===== config.mk =====
export PLATFORM = ihp-sg13g2
export DESIGN_NAME = ofm_write_arbiter_flat
export DESIGN_NICKNAME = d
export VERILOG_FILES = /design/src/rtl/ofm_write_arbiter_pkg.sv /design/src/rtl/ofm_write_arbiter_if.sv /design/src/rtl/ofm_write_arbiter_rr_pick.sv /design/src/rtl/ofm_write_arbiter.sv /design/src/flat_wrapper.sv
export SDC_FILE = /design/constraint.sdc
export NUM_CORES = 1
export LEC_CHECK = 0
export ABC_AREA = 1
export BUFFER_PORTS_ARGS = -buffer_cell sg13g2_buf_2
export CAP_MARGIN = 10
export CELL_PAD_IN_SITES_DETAIL_PLACEMENT = 1
export CELL_PAD_IN_SITES_GLOBAL_PLACEMENT = 1
export CORE_UTILIZATION = 38
export CTS_CLUSTER_DIAMETER = 200
export DETAILED_ROUTE_END_ITERATION = 8
export PLACE_DENSITY_LB_ADDON = 0.3
export SYNTH_ARGS = -nofsm -noshare
export SYNTH_HDL_FRONTEND = slang
export SYNTH_SLANG_ARGS = --single-unit

===== constraint.sdc =====
create_clock -name i_clk -period 2.75 [get_ports i_clk]
set_input_delay 0.55 -clock i_clk [delete_from_list [all_inputs] [get_ports i_clk]]
set_output_delay 0.55 -clock i_clk [all_outputs]
set_load 0.03 [all_outputs]

===== src/rtl/ofm_write_arbiter_pkg.sv =====
// Shared constants and types for the OFM SRAM write-port arbiter slice.
package vit_ofm_pkg;
   localparam int NUM_REQ    = 4;
   localparam int TILE_WORDS = 1024;
   localparam int TILE_CNT_W = $clog2(TILE_WORDS);
   localparam int REQ_IDX_W  = $clog2(NUM_REQ);

   typedef enum logic {IDLE, BURST} state_t;
   typedef logic [REQ_IDX_W-1:0] req_idx_t;
endpackage


===== src/rtl/ofm_write_arbiter_if.sv =====
// Drain-engine request bus plus the shared OFM SRAM write port.
interface ofm_write_arbiter_if #(
   parameter int NUM_REQ = 4,
   parameter int DATA_W  = 32,
   parameter int ADDR_W  = 12
);
   logic [NUM_REQ-1:0]             req_valid;
   logic [NUM_REQ-1:0][DATA_W-1:0] req_data;
   logic [NUM_REQ-1:0][ADDR_W-1:0] cfg_base;
   logic [NUM_REQ-1:0]             req_ready;
   logic                           wr_en;
   logic [ADDR_W-1:0]              wr_addr;
   logic [DATA_W-1:0]              wr_data;
   logic [NUM_REQ-1:0]             tile_done;
   logic                           busy;

   modport master (
      output req_valid, req_data, cfg_base,
      input  req_ready, wr_en, wr_addr, wr_data, tile_done, busy
   );

   modport slave (
      input  req_valid, req_data, cfg_base,
      output req_ready, wr_en, wr_addr, wr_data, tile_done, busy
   );
endinterface


===== src/rtl/ofm_write_arbiter_rr_pick.sv =====
// Combinational round-robin selector: first requester strictly after last_i, wrapping.
module rr_pick #(
   parameter int NUM_REQ = 4,
   parameter int IDX_W   = $clog2(NUM_REQ)
) (
   input  logic [NUM_REQ-1:0] req_i,
   input  logic [IDX_W-1:0]   last_i,
   output logic [NUM_REQ-1:0] grant_o,
   output logic [IDX_W-1:0]   idx_o,
   output logic               any_o
);
   import vit_ofm_pkg::*;

   logic [IDX_W-1:0] cand;

   always_comb begin
      grant_o = '0;
      idx_o   = '0;
      any_o   = 1'b0;
      cand    = '0;
      for (int off = 1; off <= NUM_REQ; off++) begin
         cand = IDX_W'((int'(last_i) + off) % NUM_REQ);
         if (!any_o && req_i[cand]) begin
            any_o         = 1'b1;
            idx_o         = cand;
            grant_o[cand] = 1'b1;
         end
      end
   end
endmodule


===== src/rtl/ofm_write_arbiter.sv =====
// Burst-locked round-robin arbiter sharing one OFM SRAM write port between drain engines.
module ofm_write_arbiter #(
   parameter int NUM_REQ    = 4,
   parameter int DATA_W     = 32,
   parameter int ADDR_W     = 12,
   parameter int TILE_WORDS = vit_ofm_pkg::TILE_WORDS
) (
   input logic                i_clk,
   input logic                i_rst,
   ofm_write_arbiter_if.slave bus
);
   import vit_ofm_pkg::*;

   localparam int               IDX_W    = $clog2(NUM_REQ);
   localparam int               CNT_W    = $clog2(TILE_WORDS);
   localparam logic [CNT_W-1:0] LAST_CNT = CNT_W'(TILE_WORDS - 1);

   state_t             state_q;
   logic [IDX_W-1:0]   gnt_idx_q;
   logic [IDX_W-1:0]   rr_last_q;
   logic [NUM_REQ-1:0] gnt_oh_q;
   logic [ADDR_W-1:0]  base_q;
   logic [CNT_W-1:0]   cnt_q;
   logic               wr_en_q;
   logic [ADDR_W-1:0]  wr_addr_q;
   logic [DATA_W-1:0]  wr_data_q;
   logic [NUM_REQ-1:0] tile_done_q;

   logic [NUM_REQ-1:0] pick_oh;
   logic [IDX_W-1:0]   pick_idx;
   logic               pick_any;
   logic               accept_d;
   logic               last_d;
   logic [ADDR_W-1:0]  addr_d;

   rr_pick #(
      .NUM_REQ (NUM_REQ),
      .IDX_W   (IDX_W)
   ) u_pick (
      .req_i   (bus.req_valid),
      .last_i  (rr_last_q),
      .grant_o (pick_oh),
      .idx_o   (pick_idx),
      .any_o   (pick_any)
   );

   assign accept_d = (state_q == BURST) && bus.req_valid[gnt_idx_q];
   assign last_d   = (cnt_q == LAST_CNT);
   // Address arithmetic wraps modulo the SRAM depth by design.
   assign addr_d   = base_q + ADDR_W'(cnt_q);

   always_ff @(posedge i_clk or posedge i_rst) begin
      if (i_rst) begin
         state_q     <= IDLE;
         gnt_idx_q   <= '0;
         gnt_oh_q    <= '0;
         rr_last_q   <= IDX_W'(NUM_REQ - 1);
         base_q      <= '0;
         cnt_q       <= '0;
         wr_en_q     <= 1'b0;
         wr_addr_q   <= '0;
         wr_data_q   <= '0;
         tile_done_q <= '0;
      end else begin
         wr_en_q     <= 1'b0;
         tile_done_q <= '0;
         case (state_q)
            IDLE: begin
               if (pick_any) begin
                  gnt_idx_q <= pick_idx;
                  gnt_oh_q  <= pick_oh;
                  rr_last_q <= pick_idx;
                  base_q    <= bus.cfg_base[pick_idx];
                  cnt_q     <= '0;
                  state_q   <= BURST;
               end
            end
            BURST: begin
               // Grant is held through valid gaps; only the tile's last beat releases it.
               if (accept_d) begin
                  wr_en_q   <= 1'b1;
                  wr_addr_q <= addr_d;
                  wr_data_q <= bus.req_data[gnt_idx_q];
                  cnt_q     <= cnt_q + CNT_W'(1);
                  if (last_d) begin
                     tile_done_q <= gnt_oh_q;
                     state_q     <= IDLE;
                  end
               end
            end
            default: state_q <= IDLE;
         endcase
      end
   end

   assign bus.req_ready = (state_q == BURST) ? gnt_oh_q : '0;
   assign bus.busy      = (state_q == BURST);
   assign bus.wr_en     = wr_en_q;
   assign bus.wr_addr   = wr_addr_q;
   assign bus.wr_data   = wr_data_q;
   assign bus.tile_done = tile_done_q;
endmodule

===== src/flat_wrapper.sv =====
// flat-port wrapper written by rule: the top's interface ports become plain ports
module ofm_write_arbiter_flat import vit_ofm_pkg::*;
#(
   parameter int NUM_REQ    = 4,
   parameter int DATA_W     = 32,
   parameter int ADDR_W     = 12,
   parameter int TILE_WORDS = vit_ofm_pkg::TILE_WORDS
)
  (i_clk, i_rst, bus_req_valid, bus_req_data, bus_cfg_base, bus_req_ready, bus_wr_en, bus_wr_addr, bus_wr_data, bus_tile_done, bus_busy);
  ofm_write_arbiter_if #(.NUM_REQ(NUM_REQ), .DATA_W(DATA_W), .ADDR_W(ADDR_W)) bus_i ();
  input logic i_clk;
  input logic i_rst;
  input wire logic [$bits(bus_i.req_valid)-1:0] bus_req_valid;
  input wire logic [$bits(bus_i.req_data)-1:0] bus_req_data;
  input wire logic [$bits(bus_i.cfg_base)-1:0] bus_cfg_base;
  output wire logic [$bits(bus_i.req_ready)-1:0] bus_req_ready;
  output wire logic [$bits(bus_i.wr_en)-1:0] bus_wr_en;
  output wire logic [$bits(bus_i.wr_addr)-1:0] bus_wr_addr;
  output wire logic [$bits(bus_i.wr_data)-1:0] bus_wr_data;
  output wire logic [$bits(bus_i.tile_done)-1:0] bus_tile_done;
  output wire logic [$bits(bus_i.busy)-1:0] bus_busy;
  assign bus_i.req_valid = bus_req_valid;
  assign bus_i.req_data = bus_req_data;
  assign bus_i.cfg_base = bus_cfg_base;
  assign bus_req_ready = bus_i.req_ready;
  assign bus_wr_en = bus_i.wr_en;
  assign bus_wr_addr = bus_i.wr_addr;
  assign bus_wr_data = bus_i.wr_data;
  assign bus_tile_done = bus_i.tile_done;
  assign bus_busy = bus_i.busy;
  ofm_write_arbiter #(.NUM_REQ(NUM_REQ), .DATA_W(DATA_W), .ADDR_W(ADDR_W), .TILE_WORDS(TILE_WORDS)) u_core (.i_clk(i_clk), .i_rst(i_rst), .bus(bus_i));
endmodule

==> results of run 1 <==
[worst min-delay path by stage]
stage,startpoint,endpoint,slack [ns],cells after the start
3_5_place_dp,u_core.bus.wr_addr[1],u_core.bus.wr_addr[1],0.29,2
4_1_cts,u_core.gnt_oh_q[3],u_core.bus.tile_done[3],0.29,2
6_report,u_core.gnt_oh_q[3],u_core.bus.tile_done[3],0.29,2
3_3_place_gp,u_core.gnt_oh_q[0],u_core.bus.tile_done[0],0.28,2
5_1_grt,u_core.gnt_oh_q[3],u_core.bus.tile_done[3],0.31,2
2_1_floorplan,u_core.gnt_oh_q[2],u_core.bus.tile_done[2],0.26,2
[metrics by stage]
stage,setup slack (ns),utilization [%],std cells
after CTS,0.860,50.7,960
after global placement,0.757,47.6,943
after detailed placement,0.707,47.6,943
after global routing,0.638,50.7,960
final,0.834,50.7,960
after floorplan,0.604,-,683
[worst max-delay path: cells and delay by family (launching register included)]
family,cells,cell delay [ns]
simple gates,9,0.86
buf+inv,5,0.49
flops,1,0.27
compound gates,1,0.14
[per-layer routing]
metal / vias up / GRT usage [%] / part of all wire, %
Metal1: 2872 / - / -
Metal2: 2421 / 21.2 / 49
Metal3: 55 / 15.2 / 49
Metal4: 0 / 0.237 / 2.1
Metal5: - / 0 / 0
[registers in the layout, summed over array words and instances, names as in the netlist]
| name | cells |
|---|---|
| u_core.cnt_q | 10 |
| u_core.bus.wr_en | 1 |
| u_core.bus.wr_data | 32 |
| u_core.bus.busy | 1 |
| u_core.bus.tile_done | 4 |
| u_core.base_q | 12 |
| u_core.rr_last_q | 2 |
| u_core.gnt_idx_q | 2 |
| u_core.bus.wr_addr | 12 |
| u_core.gnt_oh_q | 4 |
[cell type report]
class / count / area (sq um) / share of cell area, %
multi-input cells: 481 / 4690 / 37.7
repair buffers: 303 / 2630 / 21.1
inverters: 79 / 459 / 3.69
clock buffers: 17 / 749 / 6.02
flip-flops and latches: 80 / 3920 / 31.5
[kinds of logic (layout without fill, tap and decap cells)]
kind of cell	after synthesis	in the layout
compound gates	193	193
buf+inv	122	399
simple gates	244	244
flops	80	80
mux	33	33
xor+xnor	11	11
[power by group]
part           switching [mW]  internal [mW]  total, mW
registers               0.109           1.87       1.97
clock network           0.358          0.869       1.23
logic                   0.550          0.417      0.967
[cells in the final DEF (no fill, tap or decap), types with 2 or more instances in the layout]
cell type and instances:
xnor2_1 5, nand3_1 27, o21ai_1 107, buf_2 235, nand2b_1 24, dfrbpq_1 80
xor2_1 6, buf_16 16, nor2b_1 24, nand4_1 3, nand2b_2 10, inv_4 4
nor3_1 11, inv_2 4, nor2_2 9, mux2_1 33, buf_1 68, nor3_2 4
a21oi_1 78, nand2_1 54, a22oi_1 4, a221oi_1 2, nor2_1 58, nand2_2 15
inv_1 71
==> flow_metrics.env, run 1 <==
export IMPL_outcome="complete, but fails checks"
export IMPL_violations="max-fanout violations"
export IMPL_place_congestion=0.547
export IMPL_cts_htree_levels=4
export IMPL_finalSetupViolCount=0
export IMPL_num_fill_cells=1800
export IMPL_metal3_length_mm=12.6
export IMPL_reg2reg_setup_slack_ns=0.83
export IMPL_hold_worst_slack_ns=0.290
export IMPL_final_net_count=1144
export IMPL_die_width_um=194
export IMPL_worstSetupPathType="flip-flop to flip-flop"
export IMPL_hpwl_mm=22.0
export IMPL_cts_root_to_sink_buffers=2
export IMPL_timing_critical_path_mode_cell="nor2_2"
export IMPL_cts_buffers_inserted=17
export IMPL_grt_util_all_layers_pct=9.02
export IMPL_synth_largest_area_cell="dfrbpq_1"
export IMPL_crit_path_max_fanout=8
export IMPL_netlist_top_cells_count="o21ai_1 (107), dfrbpq_1 (80), a21oi_1 (78)"
export IMPL_drt_first_iter_violations=257
export IMPL_clk_insertion_delay_late_ns=0.30
export IMPL_core_area_sq_mm=0.0245
export IMPL_final_period_minus_worst_setup_slack_ns=1.92
export IMPL_remaining_drc_errors=0
export IMPL_syn_inst=683
export IMPL_antenna_diode_count=0
export IMPL_tritoncts_clock_tree="built"
export IMPL_drt_first_pass_iters=4
export IMPL_transition_time_of_the_tightest_slew_check_pin_ns=0.259
export IMPL_synth_top_area_share_pct=40.9
export IMPL_critical_path_cell_chain="inv_4 > buf_1 > o21ai_1 > inv_2 > nor3_1 > nor2_2 > buf_1 > nor2_2 > nor2_2 > nand2_1 > inv_2 > and3_1 > nand2_2 > nor2_1 > nor3_1"
export IMPL_worst_ir_drop_vdd_uv=5210
export IMPL_design_area_sq_mm=0.0124
export IMPL_slew_violations=0
export IMPL_final_hold_violation_count=0
export IMPL_synth_simple_gate_area_share_pct=22.5
export IMPL_postSynth_topFlopCell="dfrbpq_1"
export IMPL_grt_pass1_vias=5660
export IMPL_synthesis_yosys_warnings=1
export IMPL_synth_comb_area_leader="simple AND/OR/NAND/NOR gates"
export IMPL_flow_area_growth_from_synthesis_pct=29.9
export IMPL_synthXorXnorAreaFrac_pct=1.67
export IMPL_initial_core_util_pct=39.0
export IMPL_number_of_cells_on_the_worst_reg_to_reg_path=15
export IMPL_metal2Wirelength_mm=12.7
export IMPL_die_y_um=194
export IMPL_ant_nets=0
export IMPL_worst_ep_required_time_ns=2.91
export IMPL_crit_reg2reg_capture="u_core.cnt_q[8]"
export IMPL_initial_antenna_violation_count=0
export IMPL_timing_critical_path_arrival_ns=2.07
export IMPL_yosysMostFrequentCell="o21ai_1"
export IMPL_floorplan_die_area_sq_mm=0.0376
export IMPL_portBuffers=235
export IMPL_synthTopCellsByArea="dfrbpq_1 (41%), o21ai_1 (10%), a21oi_1 (7.4%)"
export IMPL_syn_num_nets=865
export IMPL_post_synth_cell_area_avg_sq_um=14.0
export IMPL_max_clock_freq_mhz=522
export IMPL_viasPerCell=5.57
export IMPL_area_of_the_mapped_netlist_sq_mm=0.00958
export IMPL_total_power_mw=4.17
export IMPL_placement_cell_area_sq_mm=0.0117
export IMPL_synth_mux_area_share_pct=6.25
export IMPL_critical_path_max_stage_delay_ns=0.27
export IMPL_ys_seq_elements=80
export IMPL_post_cts_resize_count=0
export IMPL_setup_repair_after_global_routing_missed_its_margin="no"
export IMPL_vias_after_detailed_routing=5348
export IMPL_nWellTaps=0
export IMPL_count_of_different_cell_masters_after_synthesis=33
export IMPL_synth_compound_gate_area_share_pct=18.6
export IMPL_num_rows=41
export IMPL_max_slew_margin_rel_pct=89.7
export IMPL_total_leakage_power_nw=740
export IMPL_hp_class="flip-flop to flip-flop"
export IMPL_post_cts_repair_setup_buffers=0
export IMPL_cpMaxStageDelayCell="dfrbpq_1"
export IMPL_avgRoutedWirePerCell_um=26.9
export IMPL_maxCapViolCount=0
export IMPL_min_period_over_period_pct=69.7
export IMPL_worst_setup_path_start_kind="flip-flop"
export IMPL_crit_path_end_kind="flip-flop"
export IMPL_synth_seq_area_share_pct=40.9
export IMPL_cts_hold_buffers_added=0
export IMPL_drv_fanout=1
export IMPL_clkSlewWorstSetupHoldPaths_ns=0.03
export IMPL_ios=236
export IMPL_clock_root_buffer="buf_8"
export IMPL_endpoint="u_core.cnt_q[8]"
export IMPL_worst_r2r_startpoint="u_core.rr_last_q[0]"
export IMPL_setup_worst_path_start="u_core.rr_last_q[0]"
export IMPL_postRouteWirelength_mm=25.9
export IMPL_timing_clock_skew_ns=0.00819
export IMPL_final_layout_size_suffix_gt1_share_pct=31.3
export IMPL_global_route_overflow_total=0
export IMPL_maximum_number_of_pins_on_one_net_before_global_route_repair=17
export IMPL_clock_sink_count=80
export IMPL_route_metal4_wl_um=553
export IMPL_power_per_cell_area_mw_per_mm2=335
export IMPL_tns_ns=0
export IMPL_grt_first_pass_wirelength_mm=38.3
(Power assumes the default switching activity.)
==> inputs of run 2 (changes only) <==
- clock period: 2.75 -> 1.9 ns (I/O delays scaled with it)
==> run 2 against run 1 <==
  * The flow still finishes with violations (max-fanout violations)
  * Cell area increased by 0.52%
  * Via count fell by 0.71%
  * First-iteration DRC count fell by 14%
  * Wire length is 0.79% higher
  * Clock-buffer cell count stayed put
  * Clock skew shrank 0.0041 ns
  * Worst setup slack worse by 0.64 ns
  * Sequential power rose by 45%
  * Hold slack gained 0.00084 ns
  * Utilization grew 0.27 points
  * Register-to-register slack got worse by 0.64 ns
  * Largest power group unchanged
==> flow_metrics.env, run 2 (synthesis results as in run 1) <==
export IMPL_worstSetupPathType="flip-flop to flip-flop"
export IMPL_grt_first_pass_wirelength_mm=39.0
export IMPL_clock_sink_count=80
export IMPL_clk_insertion_delay_late_ns=0.29
export IMPL_cts_buffers_inserted=17
export IMPL_floorplan_die_area_sq_mm=0.0376
export IMPL_worst_r2r_startpoint="u_core.rr_last_q[1]"
export IMPL_most_common_layout_cells="buf_2 (238), o21ai_1 (107), dfrbpq_1 (80), a21oi_1 (78), buf_1 (71)"
export IMPL_post_cts_repair_setup_buffers=0
export IMPL_crit_path_end_kind="flip-flop"
export IMPL_num_rows=41
export IMPL_timing_clock_skew_ns=0.00407
export IMPL_num_fill_cells=1803
export IMPL_drt_first_iter_violations=222
export IMPL_antenna_diode_count=0
export IMPL_ant_nets=0
export IMPL_outcome="complete, but fails checks"
export IMPL_flow_area_growth_from_synthesis_pct=30.5
export IMPL_final_net_count=1151
export IMPL_grt_pass1_vias=5799
export IMPL_power_per_cell_area_mw_per_mm2=482
export IMPL_tritoncts_clock_tree="built"
export IMPL_drv_fanout=1
export IMPL_nWellTaps=0
export IMPL_final_layout_size_suffix_gt1_share_pct=31.5
export IMPL_clock_root_buffer="buf_8"
export IMPL_tns_ns=0
export IMPL_global_route_overflow_total=0
export IMPL_design_area_sq_mm=0.0125
export IMPL_initial_core_util_pct=39.0
export IMPL_number_of_cells_on_the_worst_reg_to_reg_path=14
export IMPL_min_from="u_core.bus.wr_addr[10]"
export IMPL_min_period_over_period_pct=89.8
export IMPL_max_slew_margin_rel_pct=89.7
export IMPL_postRouteWirelength_mm=26.1
export IMPL_finalSetupViolCount=0
export IMPL_reg2reg_setup_slack_ns=0.19
export IMPL_worst_ep_required_time_ns=2.07
export IMPL_multi_input_area_sq_mm=0.00469
export IMPL_viasPerCell=5.49
export IMPL_cts_hold_buffers_added=0
export IMPL_vias_after_detailed_routing=5310
export IMPL_avgRoutedWirePerCell_um=27.0
export IMPL_min_delay_path_depth=2
export IMPL_ios=236
export IMPL_cts_root_to_sink_buffers=2
export IMPL_largest_reg_flops=32
export IMPL_transition_time_of_the_tightest_slew_check_pin_ns=0.257
export IMPL_drt_first_pass_iters=4
export IMPL_remaining_drc_errors=0
export IMPL_regArea_sq_mm=0.00392
export IMPL_worst_setup_path_start_kind="flip-flop"
export IMPL_violations="max-fanout violations"
export IMPL_crit_path_max_fanout=8
export IMPL_hp_class="flip-flop to flip-flop"
export IMPL_max_clock_freq_mhz=586
export IMPL_placement_cell_area_sq_mm=0.0118
export IMPL_portBuffers=235
export IMPL_die_y_um=194
export IMPL_final_hold_violation_count=0
export IMPL_dp_cells=950
export IMPL_hpwl_mm=22.4
export IMPL_total_leakage_power_nw=737
export IMPL_crit_reg2reg_capture="u_core.base_q[5]"
export IMPL_die_width_um=194
export IMPL_post_cts_resize_count=0
export IMPL_place_congestion=0.552
export IMPL_clkSlewWorstSetupHoldPaths_ns=0.03
export IMPL_maxCapViolCount=0
export IMPL_worst_ir_drop_vdd_uv=8970
export IMPL_setup_repair_after_global_routing_missed_its_margin="no"
export IMPL_grt_util_all_layers_pct=9.16
export IMPL_final_period_minus_worst_setup_slack_ns=1.71
export IMPL_cts_htree_levels=4
export IMPL_maximum_number_of_pins_on_one_net_before_global_route_repair=17
export IMPL_core_area_sq_mm=0.0245
export IMPL_final_cell_count_no_fill=967
export IMPL_timing_critical_path_arrival_ns=1.88
export IMPL_initial_antenna_violation_count=0
export IMPL_mostFrequentLayoutCell="buf_2"
export IMPL_hold_end="u_core.bus.wr_addr[10]"
export IMPL_slew_violations=0
## run 2: area by class of cell
class / count / area share, %
Inverter: 79 / 3.68
Timing Repair Buffer: 310 / 21.5
Sequential cell: 80 / 31.3
Clock buffer: 17 / 5.99
Multi-Input combinational cell: 481 / 37.5
## run 2: critical path: stages (launching register included)
cell	delay, ns
dfrbpq_1	0.31
inv_4	0.10
nor2_2	0.11
nand2_1	0.08
inv_1	0.06
nor2_2	0.05
and3_2	0.11
nand2_2	0.04
nand3_1	0.11
nand2_2	0.10
buf_1	0.17
buf_1	0.12
a21oi_1	0.08
nand2b_2	0.11
nand3_1	0.04
## run 2: stage by stage
stage / hold slack, ns / setup WS [ns] / total power [mW] / utilization (%)
3_5_place_dp: 0.288 / 0.137 / 4.29 / 47.9
2_1_floorplan: 0.264 / 0.456 / 3.78 / -
4_1_cts: 0.297 / 0.179 / 6.09 / 51.0
3_3_place_gp: 0.281 / 0.194 / 4.26 / 47.9
6_report: 0.291 / 0.194 / 6.03 / 51.0
5_1_grt: 0.309 / 0.0284 / 6.31 / 51.0
## run 2: worst max path at each step
| stage | to | cells past startpoint | from |
|---|---|---|---|
| after floorplan | u_core.base_q[1] | 16 | bus_req_valid[1] |
| after global placement | u_core.base_q[3] | 16 | bus_req_valid[1] |
| after detailed placement | u_core.base_q[5] | 16 | bus_req_valid[1] |
| after CTS | u_core.base_q[5] | 14 | u_core.rr_last_q[1] |
| after global routing | u_core.base_q[5] | 14 | u_core.rr_last_q[1] |
| final | u_core.base_q[5] | 14 | u_core.rr_last_q[1] |
## run 2: metal layers
metal	vias to the layer above	wire length, um	global-route usage, %
Metal5	-	0	0
Metal2	2382	12800	20.8
Metal4	0	411	0.213
Metal3	41	12900	16.0
Metal1	2887	-	-
## run 2: power breakdown
part / switching (mW) / internal, mW
sequential: 0.154 / 2.70
combinational: 0.799 / 0.606
clock: 0.516 / 1.26
==> inputs of run 3 (changes only) <==
- SYNTH_HIERARCHICAL: default -> 1
==> run 3 against run 2 <==
  * The flow still finishes with violations (max-fanout violations)
  * Sequential share of layout area fell by 0.40 points
  * Clock-buffer cell count is the same
  * Clock power about the same
  * Wire length increased by 4.7%
  * Critical path depth up 1
==> flow_metrics.env, run 3 <==
export IMPL_outcome="complete, but fails checks"
export IMPL_violations="max-fanout violations"
export IMPL_largest_reg_flops=32
export IMPL_power_dissipated_by_switching_net_loads_mw=1.45
export IMPL_drt_first_iter_violations=215
export IMPL_syn_num_nets=886
export IMPL_area_of_the_mapped_netlist_sq_mm=0.00957
export IMPL_nWellTaps=0
export IMPL_max_slew_margin_rel_pct=90.1
export IMPL_clock_sink_count=80
export IMPL_tritoncts_clock_tree="built"
export IMPL_worst_ir_drop_vdd_uv=5630
export IMPL_initial_core_util_pct=39.0
export IMPL_regArea_sq_mm=0.00392
export IMPL_yosysMostFrequentCell="o21ai_1"
export IMPL_synthTopCellsByArea="dfrbpq_1 (41%), o21ai_1 (10%), a21oi_1 (7.8%)"
export IMPL_initial_antenna_violation_count=0
export IMPL_final_cell_count_no_fill=997
export IMPL_tns_ns=0
export IMPL_core_area_sq_mm=0.0245
export IMPL_timing_clock_skew_ns=0.00943
export IMPL_place_congestion=0.559
export IMPL_ant_nets=0
export IMPL_final_period_minus_worst_setup_slack_ns=1.72
export IMPL_critical_path_top_delay_family="simple AND/OR/NAND/NOR gates"
export IMPL_num_rows=41
export IMPL_synth_largest_area_cell="dfrbpq_1"
export IMPL_portBuffers=235
export IMPL_clkSlewWorstSetupHoldPaths_ns=0.03
export IMPL_cpMaxStageDelayCell="dfrbpq_1"
export IMPL_clock_root_buffer="buf_8"
export IMPL_sw_frac_of_total_pct=24.4
export IMPL_pwr_share_clk_pct=30.2
export IMPL_metal3_length_mm=12.4
export IMPL_die_width_um=194
export IMPL_slew_violations=0
export IMPL_cts_htree_levels=4
export IMPL_antenna_diode_count=0
export IMPL_worst_setup_path_start_kind="flip-flop"
export IMPL_worst_ep_required_time_ns=2.07
export IMPL_vias_after_detailed_routing=5540
export IMPL_hpwl_mm=23.1
export IMPL_crit_path_end_kind="flip-flop"
export IMPL_synthesis_yosys_warnings=5
export IMPL_synth_top_area_share_pct=41.0
export IMPL_count_of_different_cell_masters_after_synthesis=29
export IMPL_multi_input_area_sq_mm=0.00480
export IMPL_clk_insertion_delay_late_ns=0.30
export IMPL_grt_first_pass_wirelength_mm=40.9
export IMPL_ys_seq_elements=80
export IMPL_critPathBufInv=4
export IMPL_floorplan_die_area_sq_mm=0.0375
export IMPL_finalSetupViolCount=0
export IMPL_transition_time_of_the_tightest_slew_check_pin_ns=0.249
export IMPL_power_internal_mw=4.49
export IMPL_synth_seq_area_share_pct=41.0
export IMPL_setup_repair_after_global_routing_missed_its_margin="no"
export IMPL_avgRoutedWirePerCell_um=27.4
export IMPL_flow_area_growth_from_synthesis_pct=32.4
export IMPL_viasPerCell=5.56
export IMPL_maxCapViolCount=0
export IMPL_syn_inst=704
export IMPL_maximum_number_of_pins_on_one_net_before_global_route_repair=17
export IMPL_dp_cells=980
export IMPL_final_hold_violation_count=0
export IMPL_critical_path_cell_chain="inv_1 > buf_1 > nor2_2 > nor2_1 > nand2_1 > nand2_2 > nor2_2 > nor3_1 > nor2b_1 > buf_2 > buf_1 > nor2b_1 > a21oi_1 > nand2b_1 > nand3_1"
export IMPL_drt_first_pass_iters=4
export IMPL_min_period_over_period_pct=90.7
export IMPL_post_cts_repair_setup_buffers=0
export IMPL_metal2Wirelength_mm=14.1
export IMPL_mostFrequentLayoutCell="buf_2"
export IMPL_ios=236
export IMPL_grt_util_all_layers_pct=9.69
export IMPL_route_metal4_wl_um=775
export IMPL_num_fill_cells=1803
export IMPL_post_synth_cell_area_avg_sq_um=13.6
export IMPL_drv_fanout=1
export IMPL_postRouteWirelength_mm=27.3
export IMPL_cts_root_to_sink_buffers=2
export IMPL_hp_class="flip-flop to flip-flop"
export IMPL_power_per_cell_area_mw_per_mm2=469
export IMPL_crit_path_max_fanout=7
export IMPL_timing_critical_path_arrival_ns=1.90
export IMPL_p_comb_share_pct=22.5
export IMPL_grt_pass1_vias=5913
export IMPL_most_common_layout_cells="buf_2 (242), o21ai_1 (109), a21oi_1 (82), dfrbpq_1 (80), buf_1 (77)"
export IMPL_final_net_count=1181
export IMPL_critical_path_max_stage_delay_ns=0.18
export IMPL_cts_buffers_inserted=17
export IMPL_total_leakage_power_nw=724
export IMPL_remaining_drc_errors=0
export IMPL_final_layout_size_suffix_gt1_share_pct=29.9
export IMPL_worstSetupPathType="flip-flop to flip-flop"
export IMPL_postSynth_topFlopCell="dfrbpq_1"
export IMPL_pwr_share_seq_pct=47.3
export IMPL_netlist_top_cells_count="o21ai_1 (109), a21oi_1 (82), dfrbpq_1 (80)"
export IMPL_max_clock_freq_mhz=580
export IMPL_global_route_overflow_total=0
export IMPL_die_y_um=194
-- run 3: worst register-to-register path, delay by kind of cell (launching register included) --
family	cells	stage delay (ns)
simple gates	10	0.82
buf+inv	4	0.51
flops	1	0.18
compound gates	1	0.09
-- run 3: metal layers --
metal | GRT usage (%) | share of wire [%] | up-vias
Metal3 | 15.7 | 46 | 72
Metal2 | 23.7 | 52 | 2505
Metal5 | 0 | 0 | -
Metal1 | - | - | 2963
Metal4 | 0.107 | 2.8 | 0
-- run 3: kinds of logic (layout without fill, tap and decap cells) --
group,after synthesis,in the layout,synth area share (%)
xor gates and xnor gates,13,13,1.97
AOI/OAI and AO/OA,197,197,19.0
buffers and inverters,123,416,8.95
DFF,80,80,41.0
and+or+nand+nor,257,257,22.7
muxes,34,34,6.45
-- run 3: worst paths after layout --
kind	from	endpoint	slack [ns]	cells past startpoint
max in group asynchronous	i_rst	u_core/gnt_oh_q[3]	1.01	4
min	u_core/bus.wr_addr[8]	u_core/bus.wr_addr[8]	0.29	2
min reg2reg	u_core/bus.wr_addr[8]	u_core/bus.wr_addr[8]	0.29	2
max reg2reg	u_core/rr_last_q[0]	u_core/base_q[6]	0.18	15
max	u_core/rr_last_q[0]	u_core/base_q[6]	0.18	15
min in group asynchronous	i_rst	u_core/bus.wr_addr[8]	0.34	2
-- run 3: what timing repair did --
action                                  CTS  global route
hold buffers                              0             0
endpoints found under the setup margin    0            14
gates resized for setup                   0             6
-- run 3: stage by stage --
step	util, %	power [mW]	area [sq um]	hold WS, ns	worst slack [ns]
2_1_floorplan	-	3.64	9570	0.266	0.347
3_3_place_gp	48.5	4.13	11900	0.281	0.141
3_5_place_dp	48.5	4.16	11900	0.286	0.110
4_1_cts	51.6	5.99	12700	0.295	0.102
5_1_grt	51.6	6.20	12700	0.310	0.0209
6_report	51.6	5.94	12700	0.291	0.177
-- run 3: layout make-up --
type	count	area share (%)
multi-input cells	501	37.9
flip-flops and latches	80	30.9
repair buffers	319	21.7
clock buffers	17	5.91
inverters	80	3.57
-- run 3: power by group through the flow --
stage               Combinational (mW)  Clock (mW)  Sequential (mW)
floorplan                        0.641           0             3.00
global placement                  1.31           0             2.82
detailed placement                1.33           0             2.83
CTS                               1.35        1.82             2.82
global route                      1.47        1.89             2.84
finish                            1.33        1.80             2.81
